**config.mk**
```make
export PLATFORM = ihp-sg13g2
export DESIGN_NAME = led_pattern_ctrl
export DESIGN_NICKNAME = d
export VERILOG_FILES = /design/src/rtl/led_pattern_ctrl.sv
export SDC_FILE = /design/constraint.sdc
export NUM_CORES = 1
export LEC_CHECK = 0
export BUFFER_PORTS_ARGS = -buffer_cell sg13g2_buf_2
export CORE_MARGIN = 20
export CORE_UTILIZATION = 58
export CTS_BUF_LIST = sg13g2_buf_8
export CTS_CLUSTER_DIAMETER = 40
export DETAILED_ROUTE_END_ITERATION = 10
export GPL_TIMING_DRIVEN = 0
export PLACE_DENSITY = 0.77
export SYNTH_ARGS = -nofsm -noshare
export SYNTH_HDL_FRONTEND = slang
export SYNTH_SLANG_ARGS = --single-unit
```
**constraint.sdc**
```tcl
create_clock -name clk_48mhz -period 2.7 [get_ports clk_48mhz]
set_input_delay 0.54 -clock clk_48mhz [delete_from_list [all_inputs] [get_ports clk_48mhz]]
set_output_delay 0.54 -clock clk_48mhz [all_outputs]
set_load 0.01 [all_outputs]
```
**src/rtl/led_pattern_ctrl.sv**
```systemverilog
// led_pattern_ctrl: mode-selectable LED pattern generator.
// Ports: clk_48mhz, resetn (async low), mode[2:0] in; led_out, step out.
module led_pattern_ctrl #(
  parameter int NUM_LEDS   = 4,
  parameter int STEP_DIV   = 2097152,
  parameter int DUTY_DIV   = 8192,
  parameter int PWM_BITS   = 8,
  parameter int ACTIVE_LOW = 1
) (
  input  logic                clk_48mhz,
  input  logic                resetn,
  input  logic [2:0]          mode,
  output logic [NUM_LEDS-1:0] led_out,
  output logic                step
);

  localparam int STEP_W = $clog2(STEP_DIV);
  localparam int DCNT_W = $clog2(DUTY_DIV);
  localparam int POS_W  =
    (NUM_LEDS > 1) ? $clog2(NUM_LEDS) : 1;

  localparam logic [STEP_W-1:0] STEP_LAST =
    STEP_W'(STEP_DIV - 1);
  localparam logic [DCNT_W-1:0] DUTY_LAST =
    DCNT_W'(DUTY_DIV - 1);
  localparam logic [POS_W-1:0] POS_LAST =
    POS_W'(NUM_LEDS - 1);
  localparam logic [PWM_BITS-1:0] DUTY_MAX =
    {PWM_BITS{1'b1}};
  localparam logic [NUM_LEDS-1:0] LED_ONE =
    NUM_LEDS'(1);
  localparam logic [NUM_LEDS-1:0] LED_DARK =
    (ACTIVE_LOW != 0) ? {NUM_LEDS{1'b1}}
                      : {NUM_LEDS{1'b0}};

  localparam logic [2:0] M_ON      = 3'd1;
  localparam logic [2:0] M_BLINK   = 3'd2;
  localparam logic [2:0] M_CYLON   = 3'd3;
  localparam logic [2:0] M_CHASE   = 3'd4;
  localparam logic [2:0] M_BREATHE = 3'd5;

  logic [2:0]          mode_q, mode_d;
  logic [STEP_W-1:0]   scnt_q, scnt_d;
  logic [POS_W-1:0]    pos_q, pos_d;
  logic                dir_dn_q, dir_dn_d;
  logic                phase_q, phase_d;
  logic [PWM_BITS-1:0] duty_q, duty_d;
  logic                duty_dn_q, duty_dn_d;
  logic [DCNT_W-1:0]   dcnt_q, dcnt_d;
  logic [PWM_BITS-1:0] pwm_q, pwm_d;
  logic [NUM_LEDS-1:0] led_q, led_d;
  logic [NUM_LEDS-1:0] lit;

  logic restart;
  logic step_hit;
  logic duty_hit;
  logic is_on, is_blink, is_cylon;
  logic is_chase, is_breathe;

  assign restart  = (mode != mode_q);
  assign step_hit = (scnt_q == STEP_LAST);
  assign duty_hit = (dcnt_q == DUTY_LAST);

  assign is_on      = (mode_q == M_ON);
  assign is_blink   = (mode_q == M_BLINK);
  assign is_cylon   = (mode_q == M_CYLON);
  assign is_chase   = (mode_q == M_CHASE);
  assign is_breathe = (mode_q == M_BREATHE);

  always_comb begin
    mode_d    = mode;
    scnt_d    = step_hit ? '0 : scnt_q + 1'b1;
    dcnt_d    = duty_hit ? '0 : dcnt_q + 1'b1;
    pwm_d     = pwm_q + 1'b1;
    pos_d     = pos_q;
    dir_dn_d  = dir_dn_q;
    phase_d   = phase_q;
    duty_d    = duty_q;
    duty_dn_d = duty_dn_q;

    // Triangle duty: turn around at the extremes
    // without dwelling on them.
    if (duty_hit) begin
      if (!duty_dn_q) begin
        if (duty_q == DUTY_MAX) begin
          duty_dn_d = 1'b1;
          duty_d    = duty_q - 1'b1;
        end else begin
          duty_d = duty_q + 1'b1;
        end
      end else begin
        if (duty_q == '0) begin
          duty_dn_d = 1'b0;
          duty_d    = duty_q + 1'b1;
        end else begin
          duty_d = duty_q - 1'b1;
        end
      end
    end

    if (step_hit) begin
      unique case (1'b1)
        is_blink: phase_d = ~phase_q;
        is_cylon: begin
          if (NUM_LEDS > 1) begin
            if (!dir_dn_q) begin
              if (pos_q == POS_LAST) begin
                dir_dn_d = 1'b1;
                pos_d    = pos_q - 1'b1;
              end else begin
                pos_d = pos_q + 1'b1;
              end
            end else begin
              if (pos_q == '0) begin
                dir_dn_d = 1'b0;
                pos_d    = pos_q + 1'b1;
              end else begin
                pos_d = pos_q - 1'b1;
              end
            end
          end
        end
        is_chase: begin
          if (NUM_LEDS > 1) begin
            pos_d = (pos_q == POS_LAST)
                  ? '0 : pos_q + 1'b1;
          end
        end
        default: ;
      endcase
    end

    // A mode change wins over any step or duty
    // advance landing on the same edge.
    if (restart) begin
      scnt_d    = '0;
      dcnt_d    = '0;
      pwm_d     = '0;
      pos_d     = '0;
      dir_dn_d  = 1'b0;
      phase_d   = 1'b0;
      duty_d    = '0;
      duty_dn_d = 1'b0;
    end
  end

  // OFF and the reserved codes fall to default.
  always_comb begin
    lit = '0;
    unique case (1'b1)
      is_on:      lit = {NUM_LEDS{1'b1}};
      is_blink:   lit = phase_q ? LED_ONE : '0;
      is_cylon,
      is_chase:   lit = LED_ONE << pos_q;
      is_breathe: lit = (pwm_q < duty_q)
                      ? {NUM_LEDS{1'b1}} : '0;
      default:    lit = '0;
    endcase
    led_d = (ACTIVE_LOW != 0) ? ~lit : lit;
  end

  always_ff @(posedge clk_48mhz or negedge resetn) begin
    if (!resetn) begin
      mode_q    <= '0;
      scnt_q    <= '0;
      dcnt_q    <= '0;
      pwm_q     <= '0;
      pos_q     <= '0;
      dir_dn_q  <= 1'b0;
      phase_q   <= 1'b0;
      duty_q    <= '0;
      duty_dn_q <= 1'b0;
      led_q     <= LED_DARK;
    end else begin
      mode_q    <= mode_d;
      scnt_q    <= scnt_d;
      dcnt_q    <= dcnt_d;
      pwm_q     <= pwm_d;
      pos_q     <= pos_d;
      dir_dn_q  <= dir_dn_d;
      phase_q   <= phase_d;
      duty_q    <= duty_d;
      duty_dn_q <= duty_dn_d;
      led_q     <= led_d;
    end
  end

  assign led_out = led_q;
  assign step    = step_hit;

endmodule

```
==> Word-level counts from Yosys, hierarchy flattened <==
Cells that the tools add are included.
{ "totals": {"ff_bits": 62, "out_inout_bits": 5, "in_bits": 5} }
{ "op_classes": {"reduce_logical": 11, "bitwise_logic": 2, "magnitude_cmp": 1, "n_mux": 34, "add_sub_neg": 7, "n_eq_ne": 10, "shift": 1} }
{ "ops": {"columns": ["op", "n"], "rows": [
  ["$mux W8", 6],
  ["$mux W21", 2],
  ["$mux W13", 2],
  ["$add A21 B1 Y21 const B", 1],
  ["$eq A21 B21 Y1 const B", 1],
  ["$add A8 B1 Y8 const B", 2],
  ["$pmux W4 S4", 1],
  ["$mux W1", 15],
  ["$add A13 B1 Y13 const B", 1],
  ["$eq A13 B13 Y1 const B", 1],
  ["$mux W2", 6],
  ["$eq A8 B8 Y1 const B", 1],
  ["$logic_not A8 Y1", 1],
  ["$lt A8 B8 Y1", 1],
  ["$reduce_bool A2 Y1", 4],
  ["$sub A8 B1 Y8 const B", 1],
  ["$eq A3 B2 Y1 const B", 2],
  ["$eq A3 B3 Y1 const B", 2],
  ["$reduce_and A2 Y1", 3],
  ["$mux W4", 1],
  ["$not A4 Y4", 1],
  ["$pmux W2 S2", 1],
  ["$shl A1 B2 Y4 const A", 1],
  ["$eq A3 B1 Y1 const B", 1],
  ["other kinds (8)", 8]
]} }

==> Depth between registers and ports, before layout <==
Gate-level depths: netlist of the first run.
{ "depth": {"depth_word": 6, "ltp_mapped": 6, "depth_no_buf": 5} }

==> Worst setup path before layout of the first run <==
No wires, ideal clock.
{ "synth_path": {"path_kind": "register to output", "start": "register scnt_q[14]", "end": "output step", "required_time_ps": 2160, "arrival_ps": 833, "path_buffers": 0, "stages_incl_launch_ff": 5, "path_slack_ps": 1327, "cell_sequence": "dfrbpq_1 > nand4_1 > nor4_1 > nand2_1 > inv_1"} }
{ "synth_between": {"elab_chain_cells": 1} }
{ "synth_lines": {"columns": ["element", "line_no", "text"], "rows": [
  ["start: declaration", "43", "logic [STEP_W-1:0] scnt_q, scnt_d;"],
  ["start signal: assignment", "176", "scnt_q <= scnt_d;"],
  ["$eq A21 B21 Y1", "61", "assign step_hit = (scnt_q == STEP_LAST);"],
  ["end: declaration", "14", "output logic step"]
]} }
No other way between the ends.

==> Worst setup path after layout of the first run <==
Ends and elaborated chain as after synthesis.

==> impl_metrics.toml, run 1 <==
[run_status]
outcome = "complete, but fails checks"
violations = "fanout limit"

[worst_setup_path]
r2r_slack_ns = 1.12
r2r-start = "dcnt_q[0]$_DFF_PN0_"
critPathArrivalTime_ns = 1.36
worstRegToRegCells = 7
crit_path_end_kind = "output port"
worstReg2RegEnd = "duty_q[6]$_DFFE_PN0P_"
startpoint_type = "flop"
path_class = "flop to output port"
path_max_fanout = 5
worstPathRequired_ns = 2.16

[min_path]
hold_path_startpoint = "dcnt_q[9]$_DFF_PN0_"
hold_path_depth = 2
hp-class = "flop to flop"
worstHoldEndpoint = "dcnt_q[9]$_DFF_PN0_"

[timing]
hold_viol_final = 0
drv_fanout = 1
clock.fmax_mhz = 527
worstMarginPinSlew_ns = 0.439
post-route-period-util = 0.703
timing.hold.ws_ns = 0.324
drv_slew = 0
rsz0062_at_grt = "no"
setup_tns_ns = 0
finClkSkew_ns = 0.00339
fin_ws_ns = 0.802
slew_headroom = 0.825
fin_crit_ns = 1.90
setup-violations-final = 0

[detailed_routing]
first_pass_iters = 4
drc = 0
ant_nets = 0
route.metal4.wl_um = 308
wl_um = 9260
num_vias = 2645
drtIter0Drc = 205
avgRoutedWirePerCell_um = 22.0
vias_per_cell = 6.28
wl_metal2_um = 4950
wl_metal3_um = 3980

[die]
die_w_um = 142
core-area_sq_um = 9950
start_util = 0.604
dieArea_sq_um = 20100
nWellTaps = 0
ios = 10
die_h_um = 142
std_cell_rows = 26

[global_routing]
grt_max_degree = 17
grt_pass1_wl_um = 15400
grt_antenna_before_repair = 0
globalRouteOverflowTotal = 0
grt_pass1_vias = 2676
grt_usage = 0.0682

[clock_network]
holdBufCountCts = 0
clkTransAtPathRegs_ns = 0.03
cts.sinks = 62
clockBufferDepth = 2
cts_setup_buffers = 0
cts_tree = "built"
htree_levels = 4
clk_latency_ns = 0.22
cts_made_buffers = 17
ctsResizeCount = 0
cts_root_buf = "buf_8"

[synthesis]
synth_seq_cells = 62
synthesis.area_sq_um = 6010
ys_warn_count = 1
synthCells = 367
synth_fp_nets = 372
synth-seq-area-share = 0.505
synth_cell_types = 31
avgSynthCellArea_sq_um = 16.4
ys.flop_type = "dfrbpq_1"

[layout]
n_antenna_cell = 0
drive_above_1_share = 0.0831
layout_commonest_cell = "nor2_1"
fin_nets = 426
final_cell_mix = "nor2_1 (63), dfrbpq_1 (62), buf_1 (38), xnor2_1 (25)"
instances_no_fill = 421
final_area_sq_um = 6690
fin_util = 0.672
syn_to_final_growth_pct = 11.4
fill_cells = 468

[placed_design]
placed_cell_area_sq_um = 6280
hpwlAfterDp_um = 6850
gp_congestion = 0.460
place_inst = 402
port_buffers = 9
pre_cts_ws_ns = 0.996

[power]
p_sw_mw = 0.289
power.leakage_nw = 241
p_seq_frac = 0.625
p_per_area_nw_per_um2 = 301
power_mw = 2.02
internal-power_mw = 1.73
peakVddDrop_mv = 1.98
swShare = 0.143
pwr-share-clk = 0.350
combPwrFrac = 0.025

[flow_run]
drv_cap = 0
==> power by group through the flow <==
stage          logic, mW  registers (mW)  clock network (mW)
2_1_floorplan     0.0212            1.27                   0
3_3_place_gp      0.0433            1.27                   0
3_5_place_dp      0.0522            1.27                   0
4_1_cts           0.0528            1.26               0.721
5_1_grt           0.0576            1.26               0.756
6_report          0.0514            1.26               0.705
==> registers in the layout (all words and copies together), names as in the netlist <==
register	cells
mode_q	3
duty_q	8
phase_q	1
dcnt_q	13
pwm_q	8
duty_dn_q	1
scnt_q	21
dir_dn_q	1
led_out	4
pos_q	2
==> logic make-up (layout without fill, tap and decap cells) <==
family                    count (synthesis)  count (layout)  share of synthesized area
and+or+nand+nor                         167             167                      0.247
DFF                                      62              62                      0.505
AOI/OAI and AO/OA                        49              49                     0.0818
xor gates and xnor gates                 46              46                      0.111
buffers and inverters                    40              94                     0.0453
muxes                                     3               3                    0.00906
==> critical path, stage by stage, from the launching register on <==
cell and delay (ns):
dfrbpq_1 0.21, nand4_1 0.15, nor4_1 0.42, nand2_1 0.22, inv_1 0.06, buf_2 0.09
==> routing by layer <==
metal	part of all wire	global-route usage	vias up
Metal5	0.0024	0	-
Metal3	0.43	0.103	53
Metal1	-	-	1404
Metal2	0.53	0.177	1183
Metal4	0.033	0.00259	5
==> Yosys cell counts (8+ instances only) <==
cell type   n  area share
nor2_1     63       0.076
dfrbpq_1   62        0.51
xnor2_1    25       0.060
nand2_1    24       0.029
inv_1      22       0.020
xor2_1     21       0.051
o21ai_1    19       0.029
a21oi_1    18       0.027
nand4_1    15       0.027
nand3_1    13       0.020
buf_1      12       0.014
nand2b_1   10       0.015
nor3_1      8       0.012
==> layout make-up <==
| type | count | area (sq um) | area share |
|---|---|---|---|
| Clock inverter | 2 | 10.9 | 0.00163 |
| Timing Repair Buffer | 35 | 270 | 0.0404 |
| Multi-Input combinational cell | 265 | 2700 | 0.403 |
| Inverter | 22 | 120 | 0.0179 |
| Clock buffer | 17 | 401 | 0.0599 |
| Buffer | 18 | 152 | 0.0228 |
| Sequential cell | 62 | 3040 | 0.454 |
==> how the worst max path moves through the flow <==
stage                                    start                    to  slack, ns  cells after the start
final                     scnt_q[14]$_DFF_PN0_                  step       0.80                      5
after detailed placement               mode[0]  scnt_q[20]$_DFF_PN0_        1.0                      8
after global placement    scnt_q[14]$_DFF_PN0_                  step       1.07                      5
after CTS                 scnt_q[14]$_DFF_PN0_                  step       0.81                      5
after global routing      scnt_q[14]$_DFF_PN0_                  step       0.69                      5
after floorplan           scnt_q[14]$_DFF_PN0_                  step       1.33                      4
Note: power is estimated with default switching activity, not from simulation.
==> run 2: changes to the inputs <==
CORE_UTILIZATION = 57   (was 58)
PLACE_DENSITY = 0.79   (was 0.77)
clock period = 1.7 ns   (was 2.7 ns; I/O delays follow)
==> impl_metrics.toml, run 2 (same netlist as run 1, synthesis figures left out) <==
[power]
power.leakage_nw = 244
combPwrFrac = 0.025
internal-power_mw = 2.74
pwr-share-clk = 0.352
p_sw_mw = 0.469
peakVddDrop_mv = 5.03
power_mw = 3.21
p_per_area_nw_per_um2 = 479
swShare = 0.146
p_seq_frac = 0.623

[worst_setup_path]
worstRegToRegCells = 7
crit_start = "dcnt_q[0]$_DFF_PN0_"
crit_path_end_kind = "flop"
critPathArrivalTime_ns = 1.64
r2r-start = "dcnt_q[0]$_DFF_PN0_"
r2r_slack_ns = 0.15
path_max_fanout = 8
cp-endpoint = "duty_q[6]$_DFFE_PN0P_"
path_class = "flop to flop"
worstPathRequired_ns = 1.79
startpoint_type = "flop"
worstReg2RegEnd = "duty_q[6]$_DFFE_PN0P_"

[clock_network]
cts_setup_buffers = 0
clk_latency_ns = 0.22
cts_tree = "built"
htree_levels = 4
clockBufferDepth = 2
cts.sinks = 62
clkTransAtPathRegs_ns = 0.03
cts_root_buf = "buf_8"
cts_made_buffers = 17
holdBufCountCts = 0

[die]
die_h_um = 143
ios = 10
dieArea_sq_um = 20400
nWellTaps = 0
die_w_um = 143
core-area_sq_um = 10000
std_cell_rows = 26
start_util = 0.598

[global_routing]
grt_antenna_before_repair = 0
grt_usage = 0.0686
grt_pass1_wl_um = 15600
grt_pass1_vias = 2652
globalRouteOverflowTotal = 0
grt_max_degree = 17

[layout]
largest_register_ffs = 21
n_antenna_cell = 0
layout_commonest_cell = "nor2_1"
largest-register = "scnt_q"
drive_above_1_share = 0.0853
regArea_sq_um = 3040
multiInputGateArea_sq_um = 2710
largest_registers = "scnt_q x21, dcnt_q x13"
syn_to_final_growth_pct = 11.7
fin_nets = 427
fill_cells = 479
final_cell_mix = "nor2_1 (63), dfrbpq_1 (62), buf_1 (39), xnor2_1 (25)"

[timing]
timing.hold.ws_ns = 0.217
slew_headroom = 0.850
worstMarginPinSlew_ns = 0.377
drv_fanout = 1
rsz0062_at_grt = "no"
setup-violations-final = 0
post-route-period-util = 0.912
drv_slew = 0
fin_crit_ns = 1.55
finClkSkew_ns = 0.00414
hold_viol_final = 0
setup_tns_ns = 0
clock.fmax_mhz = 645

[detailed_routing]
drc = 0
drtIter0Drc = 171
wl_um = 9630
first_pass_iters = 4
avgRoutedWirePerCell_um = 22.8
num_vias = 2696
ant_nets = 0
vias_per_cell = 6.39

[placed_design]
gp_congestion = 0.461
hpwlAfterDp_um = 7060
port_buffers = 9

[run_status]
outcome = "complete, but fails checks"
violations = "fanout limit"

[flow_run]
drv_cap = 0

[min_path]
hp-class = "input pin to flop"
==> run 2: changes by cell type in the layout (fill, tap and decap cells not counted), sizes merged <==
cell  previous run  this run
buf             70        71
==> run 2: routing by layer <==
metal,wire length (um),vias to the layer above,track usage
Metal5,0,-,0
Metal4,338,0,0.00163
Metal3,4130,83,0.111
Metal2,5160,1207,0.169
Metal1,-,1406,-
==> run 2: final cells by class <==
type | count | area share
multi-input cells | 265 | 0.404
plain buffers | 18 | 0.0227
flip-flops and latches | 62 | 0.453
clock inverters | 2 | 0.00162
inverters | 22 | 0.0178
repair buffers | 36 | 0.0414
clock buffers | 17 | 0.0598
==> run 2: through the flow <==
stage          std cells  utilization  worst slack, ns  cell area [sq um]
4_1_cts              422        0.668            0.118               6710
3_3_place_gp         376        0.606            0.269               6090
5_1_grt              422        0.668           0.0208               6710
3_5_place_dp         403        0.626            0.148               6290
2_1_floorplan        367            -            0.473               6010
6_report             422        0.668            0.149               6710
==> run 2: worst min-delay path by stage <==
stage                                 to  slack (ns)  depth (start not counted)            startpoint
floorplan             pwm_q[0]$_DFF_PN0_        0.29                          1    pwm_q[0]$_DFF_PN0_
global placement    dir_dn_q$_DFFE_PN0P_        0.31                          2  dir_dn_q$_DFFE_PN0P_
detailed placement  dir_dn_q$_DFFE_PN0P_        0.32                          2  dir_dn_q$_DFFE_PN0P_
CTS                  mode_q[1]$_DFF_PN0_        0.21                          1               mode[1]
global route         mode_q[1]$_DFF_PN0_        0.20                          1               mode[1]
finish               mode_q[1]$_DFF_PN0_        0.22                          1               mode[1]
==> run 2: timing repair <==
item	4_1_cts	5_1_grt
endpoints found under the setup margin	1	1
pin swaps	0	1
gates resized for setup	1	0
==> run 2: critical path, cell delays in order (launching register included) <==
cell and delay [ns]:
dfrbpq_1 0.23, nand4_1 0.18, nor4_2 0.27, nand4_1 0.21, buf_4 0.13, buf_1 0.15, or3_1 0.18, a21oi_1 0.08
==> run 2: power groups by stage <==
stage               Clock [mW]  Sequential (mW)  Combinational (mW)
global route              1.21             2.00              0.0915
CTS                       1.15             2.00              0.0834
floorplan                    0             2.02              0.0336
global placement             0             2.02              0.0694
finish                    1.13             2.00              0.0813
detailed placement           0             2.02              0.0828
==> run 3: changes to the inputs <==
PLACE_DENSITY = 0.8   (was 0.79)
SLEW_MARGIN = 5   (was not set)
==> impl_metrics.toml, run 3 (same netlist as run 1, synthesis figures left out) <==
[run_status]
outcome = "complete, but fails checks"
violations = "fanout limit"

[detailed_routing]
drc = 0
ant_nets = 0
route.metal4.wl_um = 330
first_pass_iters = 4
avgRoutedWirePerCell_um = 22.7
vias_per_cell = 6.45
wl_metal3_um = 4000
wl_um = 9630
wl_metal2_um = 5290
num_vias = 2736
drtIter0Drc = 186

[die]
std_cell_rows = 26
ios = 10
nWellTaps = 0
core-area_sq_um = 10000
start_util = 0.598
dieArea_sq_um = 20400
die_w_um = 143
die_h_um = 143

[power]
peakVddDrop_mv = 2.84
p_per_area_nw_per_um2 = 477
pwr-share-clk = 0.352
combPwrFrac = 0.025
internal-power_mw = 2.74
p_seq_frac = 0.623
p_sw_mw = 0.467
power_mw = 3.21
swShare = 0.145
power.leakage_nw = 242

[timing]
finClkSkew_ns = 0.00411
hold_viol_final = 0
worstMarginPinSlew_ns = 0.394
fin_crit_ns = 1.59
setup-violations-final = 0
post-route-period-util = 0.934
rsz0062_at_grt = "no"
setup_tns_ns = 0
drv_fanout = 1
drv_slew = 0
slew_headroom = 0.843
clock.fmax_mhz = 630

[flow_run]
drv_cap = 0

[global_routing]
grt_usage = 0.0696
globalRouteOverflowTotal = 0
grt_pass1_wl_um = 16100
grt_antenna_before_repair = 0
grt_max_degree = 17
grt_pass1_vias = 2673

[worst_setup_path]
crit_path_end_kind = "flop"
worstPathRequired_ns = 1.79
critPathArrivalTime_ns = 1.68
max_stage_delay_ns = 0.24
crit_family = "simple AND/OR/NAND/NOR gates"
crit_buf_inv = 3
cp_cell_sequence = "nand4_1 -> nor4_2 -> buf_2 -> nand4_1 -> buf_4 -> buf_1 -> or3_1 -> a21oi_1"
crit_top_cell = "nand4_1"
startpoint_type = "flop"
path_max_fanout = 8
slowest_stage = "dfrbpq_1"
path_class = "flop to flop"

[clock_network]
clockBufferDepth = 2
cts_root_buf = "buf_8"
htree_levels = 4
cts_made_buffers = 17
clkTransAtPathRegs_ns = 0.03
cts.sinks = 62
cts_tree = "built"
clk_latency_ns = 0.22

[layout]
fin_nets = 429
layout_commonest_cell = "nor2_1"
syn_to_final_growth_pct = 11.9
drive_above_1_share = 0.0873
largest_registers = "scnt_q x21, dcnt_q x13"
largest_register_ffs = 21
final_cell_mix = "nor2_1 (63), dfrbpq_1 (62), buf_1 (40), xnor2_1 (25)"
n_antenna_cell = 0
largest-register = "scnt_q"
instances_no_fill = 424

[placed_design]
hpwlAfterDp_um = 7070
place_inst = 403
gp_congestion = 0.453
port_buffers = 9

[min_path]
hp-class = "input pin to flop"
-- run 3: changes by cell type in the layout (fill, tap and decap cells not counted), sizes merged --
cell,previous run,this run
buf,71,73
-- run 3: power by group through the flow --
stage / Combinational [mW] / Clock (mW) / Sequential, mW
floorplan: 0.0336 / 0 / 2.02
global placement: 0.0689 / 0 / 2.02
detailed placement: 0.0820 / 0 / 2.02
CTS: 0.0827 / 1.15 / 2.00
global route: 0.0901 / 1.20 / 2.00
finish: 0.0812 / 1.13 / 2.00
-- run 3: final cells by class --
class	instances	area, sq um
fill	480	3320
timing repair buffer	38	294
inverter	22	120
buffer	18	152
clock inverter	2	10.9
clock buffer	17	401
multi-input combinational	265	2710
sequential	62	3040
-- run 3: per-stage QoR --
step	hold WS, ns	worst slack, ns	utilization	area (sq um)
3_5_place_dp	0.310	0.0890	0.626	6290
5_1_grt	0.204	0.00668	0.669	6730
4_1_cts	0.207	0.0761	0.668	6710
6_report	0.222	0.112	0.669	6730
3_3_place_gp	0.310	0.246	0.606	6090
2_1_floorplan	0.294	0.473	-	6010
-- run 3: path summary, 6_finish.rpt --
path                                           from                     to  slack, ns  cells past startpoint
worst max-delay path            dcnt_q[0]$_DFF_PN0_  duty_q[6]$_DFFE_PN0P_       0.11                      8
worst min-delay path                        mode[2]    mode_q[2]$_DFF_PN0_       0.22                      1
worst max register to register  dcnt_q[0]$_DFF_PN0_  duty_q[6]$_DFFE_PN0P_       0.11                      8
worst min register to register  dcnt_q[8]$_DFF_PN0_    dcnt_q[8]$_DFF_PN0_       0.32                      2
max in group asynchronous                    resetn    dcnt_q[2]$_DFF_PN0_       0.41                      5
min in group asynchronous                    resetn     pwm_q[4]$_DFF_PN0_       0.45                      2
-- run 3: timing repair --
action | CTS | global route
setup buffers | 0 | 2
hold buffers | 0 | 0
setup endpoints to repair | 1 | 6
gates resized for setup | 1 | 0
endpoints found under the hold margin | 0 | 0
pin swaps | 0 | 2
-- run 3: layer usage --
layer | vias to the layer above | part of all wire | global-route usage
Metal1 | 1412 | - | -
Metal2 | 1247 | 0.55 | 0.183
Metal3 | 77 | 0.42 | 0.105
Metal4 | 0 | 0.034 | 0
Metal5 | - | 0 | 0
